**config.mk**
```make
export PLATFORM = asap7
export DESIGN_NAME = lane_extractor
export DESIGN_NICKNAME = d
export VERILOG_FILES = /design/src/rtl/lane_extractor.sv
export SDC_FILE = /design/constraint.sdc
export NUM_CORES = 1
export LEC_CHECK = 0
export BUFFER_PORTS_ARGS = -buffer_cell BUFx2_ASAP7_75t_R
export CAP_MARGIN = 20
export CELL_PAD_IN_SITES_DETAIL_PLACEMENT = 0
export CELL_PAD_IN_SITES_GLOBAL_PLACEMENT = 1
export CORE_MARGIN = 1
export CORE_UTILIZATION = 44
export CORNER = WC
export CTS_CLUSTER_SIZE = 16
export DETAILED_ROUTE_END_ITERATION = 16
export HOLD_SLACK_MARGIN = 3.0
export PLACE_DENSITY = 0.92
export SLEW_MARGIN = 15
export SYNTH_ARGS = -nofsm -noshare
export SYNTH_HDL_FRONTEND = slang
export SYNTH_SLANG_ARGS = --single-unit
```
**constraint.sdc**
```tcl
# times in ps, capacitances in fF
create_clock -name clk -period 440 [get_ports clk]
set_clock_uncertainty 10 [all_clocks]
set_input_delay 22 -clock clk [delete_from_list [all_inputs] [get_ports clk]]
set_output_delay 22 -clock clk [all_outputs]
set_load 2 [all_outputs]
```
**src/rtl/lane_extractor.sv**
```systemverilog
// lane_extractor: serialises a packed word of LANES lanes into one lane
// per cycle on a valid/ready stream, tagged with lane index and last flag.
// Ports: clk, rst (synchronous, active-high);
//   word side: in_data, in_cnt, in_valid, in_ready;
//   lane side: out_data, out_idx, out_last, out_valid, out_ready;
//   busy mirrors out_valid.
// Build option EXTRACTOR_MSB_FIRST_EN: emit lanes from cnt_eff-1 down to 0.
module lane_extractor #(
  parameter  int LANES  = 16,
  parameter  int LANE_W = 1,
  localparam int IDX_W  = $clog2(LANES),
  localparam int CNT_W  = $clog2(LANES + 1)
) (
  input  logic                    clk,
  input  logic                    rst,
  input  logic [LANES*LANE_W-1:0] in_data,
  input  logic [CNT_W-1:0]        in_cnt,
  input  logic                    in_valid,
  output logic                    in_ready,
  output logic [LANE_W-1:0]       out_data,
  output logic [IDX_W-1:0]        out_idx,
  output logic                    out_last,
  output logic                    out_valid,
  input  logic                    out_ready,
  output logic                    busy
);

  typedef enum logic {
    IDLE,
    EMIT
  } state_t;

  state_t state_q;
  state_t state_d;

  logic [LANES*LANE_W-1:0] word_q;
  logic [CNT_W-1:0]        cnt_q;
  logic [CNT_W-1:0]        cnt_eff;
  logic [IDX_W-1:0]        idx_q;
  logic [IDX_W-1:0]        idx_first;
  logic [IDX_W-1:0]        idx_end;
  logic [IDX_W-1:0]        idx_next;
  logic [IDX_W-1:0]        top_new;
  logic [IDX_W-1:0]        top_held;
  logic                    last;
  logic                    accept;
  logic                    step;

  // Zero and oversize counts both mean "the whole word".
  always_comb begin
    cnt_eff = in_cnt;
    if (in_cnt == '0 || in_cnt > CNT_W'(LANES))
      cnt_eff = CNT_W'(LANES);
  end

  assign top_new  = IDX_W'(cnt_eff - CNT_W'(1));
  assign top_held = IDX_W'(cnt_q - CNT_W'(1));

`ifdef EXTRACTOR_MSB_FIRST_EN
  assign idx_first = top_new;
  assign idx_end   = '0;
  assign idx_next  = idx_q - IDX_W'(1);
`else
  assign idx_first = '0;
  assign idx_end   = top_held;
  assign idx_next  = idx_q + IDX_W'(1);
`endif

  assign out_valid = (state_q == EMIT);
  assign busy      = out_valid;
  assign last      = out_valid && (idx_q == idx_end);
  assign out_last  = last;
  assign out_idx   = idx_q;

  // Gated by state so a finished word does not linger on the bus.
  assign out_data = out_valid
    ? word_q[int'(idx_q)*LANE_W +: LANE_W]
    : '0;

  always_comb begin
    state_d  = state_q;
    step     = 1'b0;
    in_ready = !out_valid || (out_ready && last);
    accept   = in_valid && in_ready;
    unique case (state_q)
      IDLE: begin
        if (accept)
          state_d = EMIT;
      end
      EMIT: begin
        if (out_ready) begin
          if (!last)
            step = 1'b1;
          else if (!accept)
            state_d = IDLE;
        end
      end
    endcase
  end

  always_ff @(posedge clk) begin
    if (rst)
      state_q <= IDLE;
    else
      state_q <= state_d;
  end

  // accept and step are exclusive: accept in EMIT needs the last lane.
  always_ff @(posedge clk) begin
    if (rst) begin
      word_q <= '0;
      cnt_q  <= '0;
      idx_q  <= '0;
    end else begin
      unique case (1'b1)
        accept: begin
          word_q <= in_data;
          cnt_q  <= cnt_eff;
          idx_q  <= idx_first;
        end
        step: begin
          idx_q <= idx_next;
        end
        default: begin
        end
      endcase
    end
  end

endmodule
```
**asap7_excerpts/config.mk**
```make
# From asap7/config.mk (excerpt)
# The design's config.mk overrides what is set with ?=.
export DONT_USE_CELLS          = *x1p*_ASAP7* *xp*_ASAP7*
export DONT_USE_CELLS          += SDF* ICG*
export IO_PLACER_H             ?= M4
export IO_PLACER_V             ?= M5
export PLACE_DENSITY ?= 0.60
export MIN_ROUTING_LAYER       ?= M2
export MIN_CLK_ROUTING_LAYER   ?= M4
export MAX_ROUTING_LAYER       ?= M7
```
**asap7_excerpts/tech.lef**
```lef
# From asap7/lef/asap7_tech_1x_201209.lef (excerpt)
LAYER M1
  TYPE ROUTING ;
  DIRECTION VERTICAL ;
  PITCH 0.036 ;
  WIDTH 0.018 ;
END M1
LAYER M2
  TYPE ROUTING ;
  DIRECTION HORIZONTAL ;
  WIDTH 0.018 ;
  PITCH 0.045 0.036 ;
END M2
LAYER M3
  TYPE ROUTING ;
  DIRECTION VERTICAL ;
  PITCH 0.036 ;
  WIDTH 0.018 ;
END M3
LAYER M4
  TYPE ROUTING ;
  DIRECTION HORIZONTAL ;
  PITCH 0.048 ;
  WIDTH 0.024 ;
END M4
LAYER M5
  TYPE ROUTING ;
  DIRECTION VERTICAL ;
  PITCH 0.048 ;
  WIDTH 0.024 ;
END M5
LAYER M6
  TYPE ROUTING ;
  DIRECTION HORIZONTAL ;
  PITCH 0.064 ;
  WIDTH 0.032 ;
END M6
LAYER M7
  TYPE ROUTING ;
  DIRECTION VERTICAL ;
  PITCH 0.064 ;
  WIDTH 0.032 ;
  TYPE ROUTING ;
  DIRECTION VERTICAL ;
END M7
# From asap7/lef/asap7sc7p5t_28_R_1x_220121a.lef (excerpt)
SITE asap7sc7p5t
  CLASS CORE ;
  SIZE 0.054 BY 0.270 ;
END asap7sc7p5t
```
**asap7_excerpts/setRC.tcl**
```tcl
# From asap7/setRC.tcl (excerpt)
# Resistance in kohm and capacitance in fF, per um of wire. Final timing uses extracted values instead.
set_layer_rc -layer M2 -resistance 4.62311E-02 -capacitance 1.84542E-01
set_layer_rc -layer M3 -resistance 3.63251E-02 -capacitance 1.53955E-01
set_layer_rc -layer M4 -resistance 2.03083E-02 -capacitance 1.89434E-01
set_layer_rc -layer M5 -resistance 1.93005E-02 -capacitance 1.71593E-01
set_layer_rc -layer M6 -resistance 1.18619E-02 -capacitance 1.76146E-01
set_layer_rc -layer M7 -resistance 1.25311E-02 -capacitance 1.47030E-01
set_wire_rc -signal -resistance 3.23151E-02 -capacitance 1.73323E-01
set_wire_rc -clock -resistance 5.13971E-02 -capacitance 1.44549E-01
```
**asap7_excerpts/cells.lib**
```liberty
/* Parts of the Liberty data used for synthesis and timing (excerpt, values as in the source).
   Cells: for some kinds of gate, the type with the most instances after synthesis of run 1. It also
   covers part of the worst setup path after layout of run 1. Some of that path's arcs have their
   delay table, with only the index points near the path's slews and loads. Where several tables fit
   an arc's edges, the slowest sets its delay; tables that set no delay on this path are left out.
   Further tables are examples, with their first few index points only. Units and nominal
   conditions, the same in each file, are given once. Other cells, attributes and tables are
   omitted. */
/* asap7/lib/NLDM/asap7sc7p5t_INVBUF_RVT_SS_nldm_220122.lib.gz */
library (asap7sc7p5t_INVBUF_RVT_SS_nldm_211120) {
  delay_model : table_lookup;
  capacitive_load_unit (1,ff);
  leakage_power_unit : "1pW";
  time_unit : "1ps";
  voltage_unit : "1V";
  nom_temperature : 100;
  nom_voltage : 0.63;
  operating_conditions (PVT_0P63V_100C) {
    process : 1;
    temperature : 100;
    voltage : 0.63;
  }
  lu_table_template (delay_template_7x7_x1) {
    variable_1 : input_net_transition;
    variable_2 : total_output_net_capacitance;
  }
  cell (BUFx2_ASAP7_75t_R) {
    area : 0.0729;
    pin (Y) {
      direction : output;
      function : "A";
      max_capacitance : 92.16;
      timing () {
        related_pin : "A";
        timing_sense : positive_unate;
        timing_type : combinational;
        cell_fall (delay_template_7x7_x1) {
          index_1 ("10, 20");
          index_2 ("1.44, 2.88, 5.76");
          values ( \
            "29.3422, 33.9744, 41.8852", \
            "32.9584, 37.607, 45.5072" \
          );
        }
      }
    }
    pin (A) {
      direction : input;
      capacitance : 0.5065;
      rise_capacitance : 0.5065;
      fall_capacitance : 0.506375;
    }
  }
  cell (INVx1_ASAP7_75t_R) {
    area : 0.04374;
    leakage_power () {
      value : 707.158;
    }
    pin (Y) {
      direction : output;
      function : "!A";
      max_capacitance : 46.08;
    }
    pin (A) {
      direction : input;
      capacitance : 0.578766;
      rise_capacitance : 0.578766;
      fall_capacitance : 0.578112;
    }
  }
}
/* asap7/lib/NLDM/asap7sc7p5t_OA_RVT_SS_nldm_211120.lib.gz */
library (asap7sc7p5t_OA_RVT_SS_nldm_211120) {
  lu_table_template (delay_template_7x7_x1) {
    variable_1 : input_net_transition;
    variable_2 : total_output_net_capacitance;
  }
  power_lut_template (power_template_7x7_x1) {
    variable_1 : input_transition_time;
    variable_2 : total_output_net_capacitance;
  }
  cell (OA211x2_ASAP7_75t_R) {
    area : 0.11664;
    leakage_power () {
      value : 2244.72;
    }
    pin (Y) {
      direction : output;
      function : "(A1 * B * C) + (A2 * B * C)";
      max_capacitance : 92.16;
      timing () {
        related_pin : "B";
        timing_sense : positive_unate;
        timing_type : combinational;
        when : "(A1 * A2 * C)";
        cell_fall (delay_template_7x7_x1) {
          index_1 ("10, 20");
          index_2 ("1.44, 2.88");
          values ( \
            "54.3689, 60.5942", \
            "57.5715, 63.7942" \
          );
        }
      }
      internal_power () {
        related_pin : "C";
        when : "(!A1 * A2 * B)";
        rise_power (power_template_7x7_x1) {
          index_1 ("5, 10, 20");
          index_2 ("1.44, 2.88, 5.76");
          values ( \
            "0.144204, 0.147983, 0.153356", \
            "0.143526, 0.147316, 0.152739", \
            "0.142332, 0.146423, 0.15177" \
          );
        }
      }
    }
    pin (A1) {
      direction : input;
      capacitance : 0.452518;
      rise_capacitance : 0.450054;
      fall_capacitance : 0.452518;
    }
    pin (A2) {
      direction : input;
      capacitance : 0.481403;
      rise_capacitance : 0.481403;
      fall_capacitance : 0.480953;
    }
    pin (B) {
      direction : input;
      capacitance : 0.364942;
      rise_capacitance : 0.364942;
      fall_capacitance : 0.359935;
    }
    pin (C) {
      direction : input;
      capacitance : 0.375156;
      rise_capacitance : 0.375156;
      fall_capacitance : 0.368269;
    }
  }
}
/* asap7/lib/NLDM/asap7sc7p5t_SEQ_RVT_SS_nldm_220123.lib */
library (asap7sc7p5t_SEQ_RVT_SS_nldm_220123) {
  lu_table_template (delay_template_7x7) {
    variable_1 : input_net_transition;
    variable_2 : total_output_net_capacitance;
  }
  power_lut_template (passive_power_template_7x1) {
    variable_1 : input_transition_time;
  }
  cell (DFFHQNx1_ASAP7_75t_R) {
    area : 0.2916;
    leakage_power () {
      value : 3148.24;
    }
    pin (QN) {
      direction : output;
      function : "IQN";
      max_capacitance : 46.08;
      timing () {
        related_pin : "CLK";
        timing_sense : non_unate;
        timing_type : rising_edge;
        cell_rise (delay_template_7x7) {
          index_1 ("40, 80");
          index_2 ("1.44, 2.88");
          values ( \
            "88.81, 101.323", \
            "99.1698, 111.686" \
          );
        }
      }
    }
    pin (CLK) {
      direction : input;
      capacitance : 0.446638;
      rise_capacitance : 0.446567;
      fall_capacitance : 0.446638;
      internal_power () {
        when : "(!D * !QN)";
        fall_power (passive_power_template_7x1) {
          index_1 ("5, 10");
          values ( \
            "0.451302, 0.449199" \
          );
        }
      }
    }
    pin (D) {
      direction : input;
      capacitance : 0.524726;
      rise_capacitance : 0.524726;
      fall_capacitance : 0.518657;
    }
    ff (IQN,IQNN) {
      clocked_on : "CLK";
      next_state : "!D";
    }
  }
}
/* asap7/lib/NLDM/asap7sc7p5t_SIMPLE_RVT_SS_nldm_211120.lib.gz */
library (asap7sc7p5t_SIMPLE_RVT_SS_nldm_211120) {
  lu_table_template (delay_template_7x7_x1) {
    variable_1 : input_net_transition;
    variable_2 : total_output_net_capacitance;
  }
  cell (AND3x1_ASAP7_75t_R) {
    area : 0.08748;
    pin (Y) {
      direction : output;
      function : "(A * B * C)";
      max_capacitance : 46.08;
      timing () {
        related_pin : "C";
        timing_sense : positive_unate;
        timing_type : combinational;
        cell_fall (delay_template_7x7_x1) {
          index_1 ("5, 10, 20, 40");
          index_2 ("0.72, 1.44, 2.88");
          values ( \
            "22.2503, 26.3126, 33.6725", \
            "23.9155, 27.985, 35.3525", \
            "27.5578, 31.6213, 39.0076", \
            "34.0864, 38.1808, 45.5834" \
          );
        }
      }
    }
    pin (A) {
      direction : input;
      capacitance : 0.548668;
      rise_capacitance : 0.547046;
      fall_capacitance : 0.548668;
    }
    pin (B) {
      direction : input;
      capacitance : 0.511133;
      rise_capacitance : 0.511133;
      fall_capacitance : 0.501984;
    }
    pin (C) {
      direction : input;
      capacitance : 0.510343;
      rise_capacitance : 0.510343;
      fall_capacitance : 0.499426;
    }
  }
}
```
## The excerpt's cells in the synthesized netlist of run 1

Instances and area:

| cell | count | total area (um^2) |
|---|---|---|
| OA211x2 | 27 | 3.149 |
| INVx1 | 27 | 1.181 |
| DFFHQNx1 | 25 | 7.290 |
| BUFx2 | 13 | 0.948 |
| AND3x1 | 7 | 0.612 |
| types not in the excerpt (22) | 105 | 12.787 |
| total | 204 | 25.967 |

## Worst setup path after layout of run 1, arc by arc

With extracted wires. A load is pins plus wire; the timer also models wire resistance, so a delay can differ from the table's value at that load.

| start of the path | value |
|---|---|
| path type | reg2out |
| launch clock arrival | 73.8 ps |

Arcs:

| cell | arc | edge in and out | wire delay to the input (ps) | input transition (ps) | load (fF) | arc delay (ps) |
|---|---|---|---|---|---|---|
| DFFHQNx1 | CLK -> QN | rise -> rise | 0.0 | 63.1 | 1.81 | 97.9 |
| BUFx6f | A -> Y | rise -> rise | 0.1 | 44.3 | 13.28 | 44.4 |
| NAND2x1 | A -> Y | rise -> fall | 4.3 | 42.4 | 0.46 | 17.1 |
| OA211x2 | B -> Y | fall -> fall | 0.0 | 17.2 | 0.69 | 53.4 |
| OR3x1 | C -> Y | fall -> fall | 0.1 | 20.4 | 0.67 | 46.0 |
| AND3x1 | C -> Y | fall -> fall | 0.1 | 18.1 | 0.65 | 26.5 |
| OA21x2 | A2 -> Y | fall -> fall | 0.1 | 12.5 | 0.69 | 35.4 |
| BUFx2 | A -> Y | fall -> fall | 0.1 | 13.9 | 2.32 | 33.4 |

| end of the path | value |
|---|---|
| data arrival time | 433.0 ps |
| data required time | 408.0 ps |
| setup slack | -25.0 ps |

==> flow_metrics.env, run 1 <==
export IMPL_grt_start_max_net_pins=24
export IMPL_setup_tns_ps=-60.52
export IMPL_dpl_cell_area_um2=26.77
export IMPL_die_w_um=9.682
export IMPL_syn_to_final_growth_pct=21.79
export IMPL_async_flop_share=0
export IMPL_io_pins=34
export IMPL_m4_usage=0.02117
export IMPL_cts_made_buffers=3
export IMPL_tritoncts="done"
export IMPL_clockBufferDepth=2
export IMPL_synthTopCellsByArea="DFFHQNx1 (28%), OA211x2 (12%), AO221x1 (11%)"
export IMPL_ys_types=27
export IMPL_period_share=1.057
export IMPL_synth_seq_area_share=0.2807
export IMPL_final_max_slew_viol_count=0
export IMPL_ys_warn_count=1
export IMPL_critPathLaunchType="flop"
export IMPL_final_util=0.5494
export IMPL_ant_nets=0
export IMPL_drtPass1Iterations=5
export IMPL_final_setup_viol_count=3
export IMPL_postLayoutCellArea_um2=31.62
export IMPL_portBuffers=33
export IMPL_fmax_mhz=2151
export IMPL_crit_type="flop to output port"
export IMPL_clock_latency_ps=75
export IMPL_peakVddDrop_mv=1.139
export IMPL_rsz0062_at_grt="yes"
export IMPL_dpl_hpwl_um=325
export IMPL_grt_pass1_vias=1948
export IMPL_dieArea_um2=93.74
export IMPL_place_congestion=0.4958
export IMPL_grt_usage=0.06817
export IMPL_top_usage_layer="M2"
export IMPL_vias_per_cell=6.239
export IMPL_syn_inst=204
export IMPL_p_leak_uw=0.4010
export IMPL_layout_drive_gt1_share=0.5620
export IMPL_core_um2=57.56
export IMPL_placement_rows=28
export IMPL_synth_nets=229
export IMPL_maxCapViolations=0
export IMPL_drc=0
export IMPL_synth_top_cell_area_share=0.2807
export IMPL_synth_top_area_cell="DFFHQNx1"
export IMPL_status="finished with violations"
export IMPL_synth_seq_cells=25
export IMPL_grtUsagem3=0.1431
export IMPL_grtUsagem2=0.1464
export IMPL_clock_sinks=25
export IMPL_h_tree_depth=1
export IMPL_critical_path_required_ps=408
export IMPL_vias=2059
export IMPL_slew_headroom=0.6489
export IMPL_syn_area_um2=25.97
export IMPL_nets=300
export IMPL_period_needed_ps=465.0
export IMPL_diodes=0
export IMPL_path_max_fanout=17
export IMPL_hold_viol_final=0
export IMPL_grt_first_pass_wirelength_um=816
export IMPL_ys_flop_type="DFFHQNx1"
export IMPL_clock_root_buffer="BUFx2"
export IMPL_end_kind="output port"
export IMPL_initial_core_util=0.4511
export IMPL_clk_pin_slew_ps=67
export IMPL_syn_area_per_cell_um2=0.1273
export IMPL_grt_overflow=0
export IMPL_worst_pin_slew_ps=112.3
export IMPL_p_per_area_nw_per_um2=3696
export IMPL_avgRoutedWirePerCell_um=1.512
export IMPL_fp_dieH_um=9.682
export IMPL_worstPathArrival_ps=433
export IMPL_min_path_type="primary input to flop"
export IMPL_drtIter0Drc=65
export IMPL_violations="setup timing"
export IMPL_worst_slack_ps=-24.98
export IMPL_wl_um=499
final timing paths:
check,start,to,slack (ps),depth (start not counted)
setup reg to reg,cnt_q[1],word_q[5],10,7
setup / recovery,out_idx[0],out_data,-25,7
hold reg to reg,cnt_q[3],cnt_q[3],125,3
hold / removal,out_ready,busy,3,4
synthesized netlist by cell type, types with 5 or more instances:
| cell type | n |
|---|---|
| OR3x1 | 11 |
| AND2x2 | 5 |
| INVx1 | 27 |
| BUFx6f | 20 |
| DFFHQNx1 | 25 |
| NAND2x1 | 9 |
| BUFx2 | 13 |
| NOR2x1 | 6 |
| AO221x1 | 20 |
| OA211x2 | 27 |
| AND3x1 | 7 |
flip-flops by register name (all words and copies together) (netlist names):
name     count
word_q      16
cnt_q        4
out_idx      4
busy         1
layout by cell type, fill, tap and decap left out, drive strengths merged, types with 5 or more instances in the layout:
cell type / synthesis / layout
BUF: 37 / 107
INV: 28 / 28
OA211: 27 / 27
DFFHQN: 25 / 25
AO221: 20 / 20
OR3: 11 / 11
NAND2: 9 / 9
AND3: 7 / 7
NOR2: 6 / 6
AND2: 5 / 5
XNOR2: 5 / 5
critical path: stages (launching register included):
cell and delay, ps:
DFFHQNx1 98, BUFx6f 44, NAND2x1 17, OA211x2 53, OR3x1 46, AND3x1 26
OA21x2 35, BUFx2 33
kinds of logic after synthesis:
logic type | after synthesis | synth area share
xor+xnor | 9 | 0.05727
buf+inv | 65 | 0.2100
flops | 25 | 0.2807
compound gates | 62 | 0.3066
simple gates | 43 | 0.1454
where the power goes:
part | total [uW] | internal (uW) | switching, uW
registers | 58.8 | 56.7 | 2.02
logic | 34.9 | 20.4 | 14.2
clock network | 23.1 | 7.24 | 15.9
total | 117 | 84.4 | 32.1
metal layers:
| metal | vias to the layer above | wire length, um |
|---|---|---|
| M1 | 836 | - |
| M2 | 1050 | 178 |
| M3 | 159 | 241 |
| M4 | 14 | 65 |
| M5 | 0 | 14 |
| M6 | 0 | 0 |
| M7 | - | 0 |
timing repair:
item / 4_1_cts / 5_1_grt
resized for setup: 6 / 4
setup buffers: 9 / 1
hold buffers: 47 / 1
pin swaps: 3 / 4
endpoints found under the hold margin: 23 / 1
gates cloned: 0 / 2
setup endpoints to repair: 3 / 20
final cells by class:
cell class / count / area, um2
Timing Repair Buffer: 103 / 7.932
Sequential cell: 25 / 7.290
Fill cell: 301 / 25.94
Tap cell: 56 / 1.633
Multi-Input combinational cell: 114 / 13.22
Inverter: 28 / 1.254
Clock buffer: 4 / 0.2916
stage by stage:
stage / power (uW) / instances / hold WS [ps] / setup slack [ps]
floorplan: 90.47 / 204 / 27.35 / 17.99
global placement: 88.84 / 267 / 58.90 / 30.14
detailed placement: 88.96 / 267 / 58.90 / 24.04
CTS: 116.2 / 327 / 3.947 / -24.42
global route: 120.0 / 330 / 4.362 / -38.22
finish: 116.9 / 330 / 2.712 / -24.98
Power figures use the tool's default switching activity.
==> run 2, diff against run 1 <==
==> constraint.sdc (replaced) <==
# times in ps, capacitances in fF
create_clock -name clk -period 440 [get_ports clk]
set_clock_uncertainty 10 [all_clocks]
set_input_delay 66 -clock clk [delete_from_list [all_inputs] [get_ports clk]]
set_output_delay 66 -clock clk [all_outputs]
set_load 2 [all_outputs]
==> run 2 against run 1 <==
Against the previous run:
- the flow still finishes with violations (setup timing)
- routed wire length down 2.4%
- final cell count shrank 14%
- core utilization down 5.6 points
- critical path type unchanged
- critical endpoint unchanged
- largest cell class unchanged
- largest power group unchanged
==> flow_metrics.env, run 2 (synthesized netlist as in run 1, its figures left out) <==
export IMPL_p_per_area_nw_per_um2=4024
export IMPL_maxCapViolations=0
export IMPL_placement_rows=28
export IMPL_dpl_hpwl_um=351.9
export IMPL_crit_path_cell_trace="BUFx3, OA211x2, OR3x1, AND3x1, OA21x2, BUFx6f"
export IMPL_worst_pin_slew_ps=88.24
export IMPL_critPathLaunchType="flop"
export IMPL_pwr_share_seq=0.514
export IMPL_largest_reg_flops=16
export IMPL_p_sw_uw=33.29
export IMPL_p_leak_uw=0.3611
export IMPL_drc=0
export IMPL_final_max_slew_viol_count=0
export IMPL_violations="setup timing"
export IMPL_regMostFlops="word_q"
export IMPL_nets=253
export IMPL_period_needed_ps=517.2
export IMPL_layout_commonest_cell="BUFx2"
export IMPL_fmax_mhz=1934
export IMPL_clock_sinks=25
export IMPL_final_setup_viol_count=3
export IMPL_critical_path_required_ps=364
export IMPL_period_share=1.175
export IMPL_drtIter0Drc=62
export IMPL_min_path_type="primary input to flop"
export IMPL_path_max_fanout=6
export IMPL_core_um2=57.56
export IMPL_place_congestion=0.5394
export IMPL_p_clk_frac=0.220
export IMPL_grt_first_pass_wirelength_um=784
export IMPL_regArea_um2=7.290
export IMPL_setup_tns_ps=-211.9
export IMPL_fillers=301
export IMPL_vias_per_cell=6.731
export IMPL_postLayoutCellArea_um2=28.42
export IMPL_dpl_cell_area_um2=26.90
export IMPL_h_tree_depth=1
export IMPL_slew_headroom=0.7243
export IMPL_crit_slowest_cell="DFFHQNx1"
export IMPL_peakVddDrop_mv=1.549
export IMPL_instances_no_fill=283
export IMPL_syn_to_final_growth_pct=9.433
export IMPL_clk_pin_slew_ps=76
export IMPL_drtPass1Iterations=4
export IMPL_fp_dieH_um=9.682
export IMPL_rsz0062_at_grt="yes"
export IMPL_dieArea_um2=93.74
export IMPL_grt_overflow=0
export IMPL_layout_drive_gt1_share=0.4714
export IMPL_path_buf_inv=2
export IMPL_pwr_share_comb=0.267
export IMPL_cp_slowest_stage_delay_ps=124
export IMPL_end_kind="output port"
export IMPL_cts_made_buffers=3
export IMPL_p_int_uw=80.69
export IMPL_hold_viol_final=0
export IMPL_clock_latency_ps=79
export IMPL_wl_um=487
export IMPL_tritoncts="done"
export IMPL_critical_path_top_delay_family="flip-flops"
export IMPL_holdWs_ps=8.980
export IMPL_multi_input_area_um2=13.22
export IMPL_grt_usage=0.06648
export IMPL_clockBufferDepth=2
export IMPL_worst_slack_ps=-77.20
export IMPL_clock_root_buffer="BUFx2"
export IMPL_vias=1905
export IMPL_power_switching_share=0.2911
export IMPL_die_w_um=9.682
export IMPL_ant_nets=0
export IMPL_initial_core_util=0.4511
export IMPL_portBuffers=33
export IMPL_diodes=0
export IMPL_io_pins=34
export IMPL_crit_type="flop to output port"
export IMPL_avgRoutedWirePerCell_um=1.721
export IMPL_worstPathArrival_ps=441
export IMPL_grt_start_max_net_pins=21
export IMPL_mostFrequentLayoutCells="BUFx2 (46), OA211x2 (27), INVx1 (26)"
export IMPL_dp_cells=268
export IMPL_status="finished with violations"
export IMPL_grt_pass1_vias=1748
## run 2: cell types whose count changed in the layout (fill, tap and decap cells not counted), sizes merged
cell  delta
BUF     -48
INV      +1
## run 2: cell type report
type	instances	share of cell area
tap	56	0.05747
inverter	28	0.04413
clock buffer	3	0.007696
clock inverter	1	0.004105
multi-input combinational	114	0.4654
sequential	25	0.2565
timing repair buffer	56	0.1647
## run 2: per-stage QoR
step / power [uW] / setup WS [ps] / util
after detailed placement: 89.55 / 13.07 / 0.4673
after global placement: 89.35 / 19.79 / 0.4673
final: 114.3 / -77.20 / 0.4937
after floorplan: 90.47 / 17.99 / -
after CTS: 114.0 / -77.19 / 0.4871
after global routing: 118.0 / -88.59 / 0.4937
## run 2: final timing paths
kind / start / end / slack [ps] / cells after the start
max: out_idx[2] / out_data / -77 / 6
min reg2reg: cnt_q[0] / cnt_q[0] / 120 / 3
min: in_cnt[2] / cnt_q[2] / 9 / 4
max reg2reg: cnt_q[1] / word_q[12] / 0.8 / 7
## run 2: layer usage
| layer | wire, um | vias to the layer above | track usage |
|---|---|---|---|
| M1 | - | 743 | - |
| M2 | 187 | 1028 | 0.1483 |
| M3 | 234 | 118 | 0.1323 |
| M4 | 48 | 16 | 0.02387 |
| M5 | 17 | 0 | 0.01785 |
| M6 | 0 | 0 | 0 |
| M7 | 0 | - | 0 |
## run 2: worst reg2reg max path, stage by stage, from the launching register on
cell and delay [ps]:
DFFHQNx1 108, BUFx3 43, XOR2x1 40, AND3x1 35
OA211x2 60, AOI22x1 37, BUFx6f 42, OA211x2 43
## run 2: repair_timing
item | 4_1_cts | 5_1_grt
resized for setup | 7 | 5
setup buffers | 7 | 2
gates cloned | 0 | 1
endpoints found under the hold margin | 2 | 0
endpoints found under the setup margin | 3 | 19
pin swaps | 7 | 4
hold buffers | 1 | 0
## run 2: power by group through the flow
stage	Combinational, uW	Clock, uW	Sequential [uW]
after floorplan	29.9	0	60.6
after detailed placement	28.6	0	60.9
final	30.5	25.1	58.7
after global routing	31.9	27.1	59.0
after global placement	28.4	0	60.9
after CTS	29.7	25.4	58.8
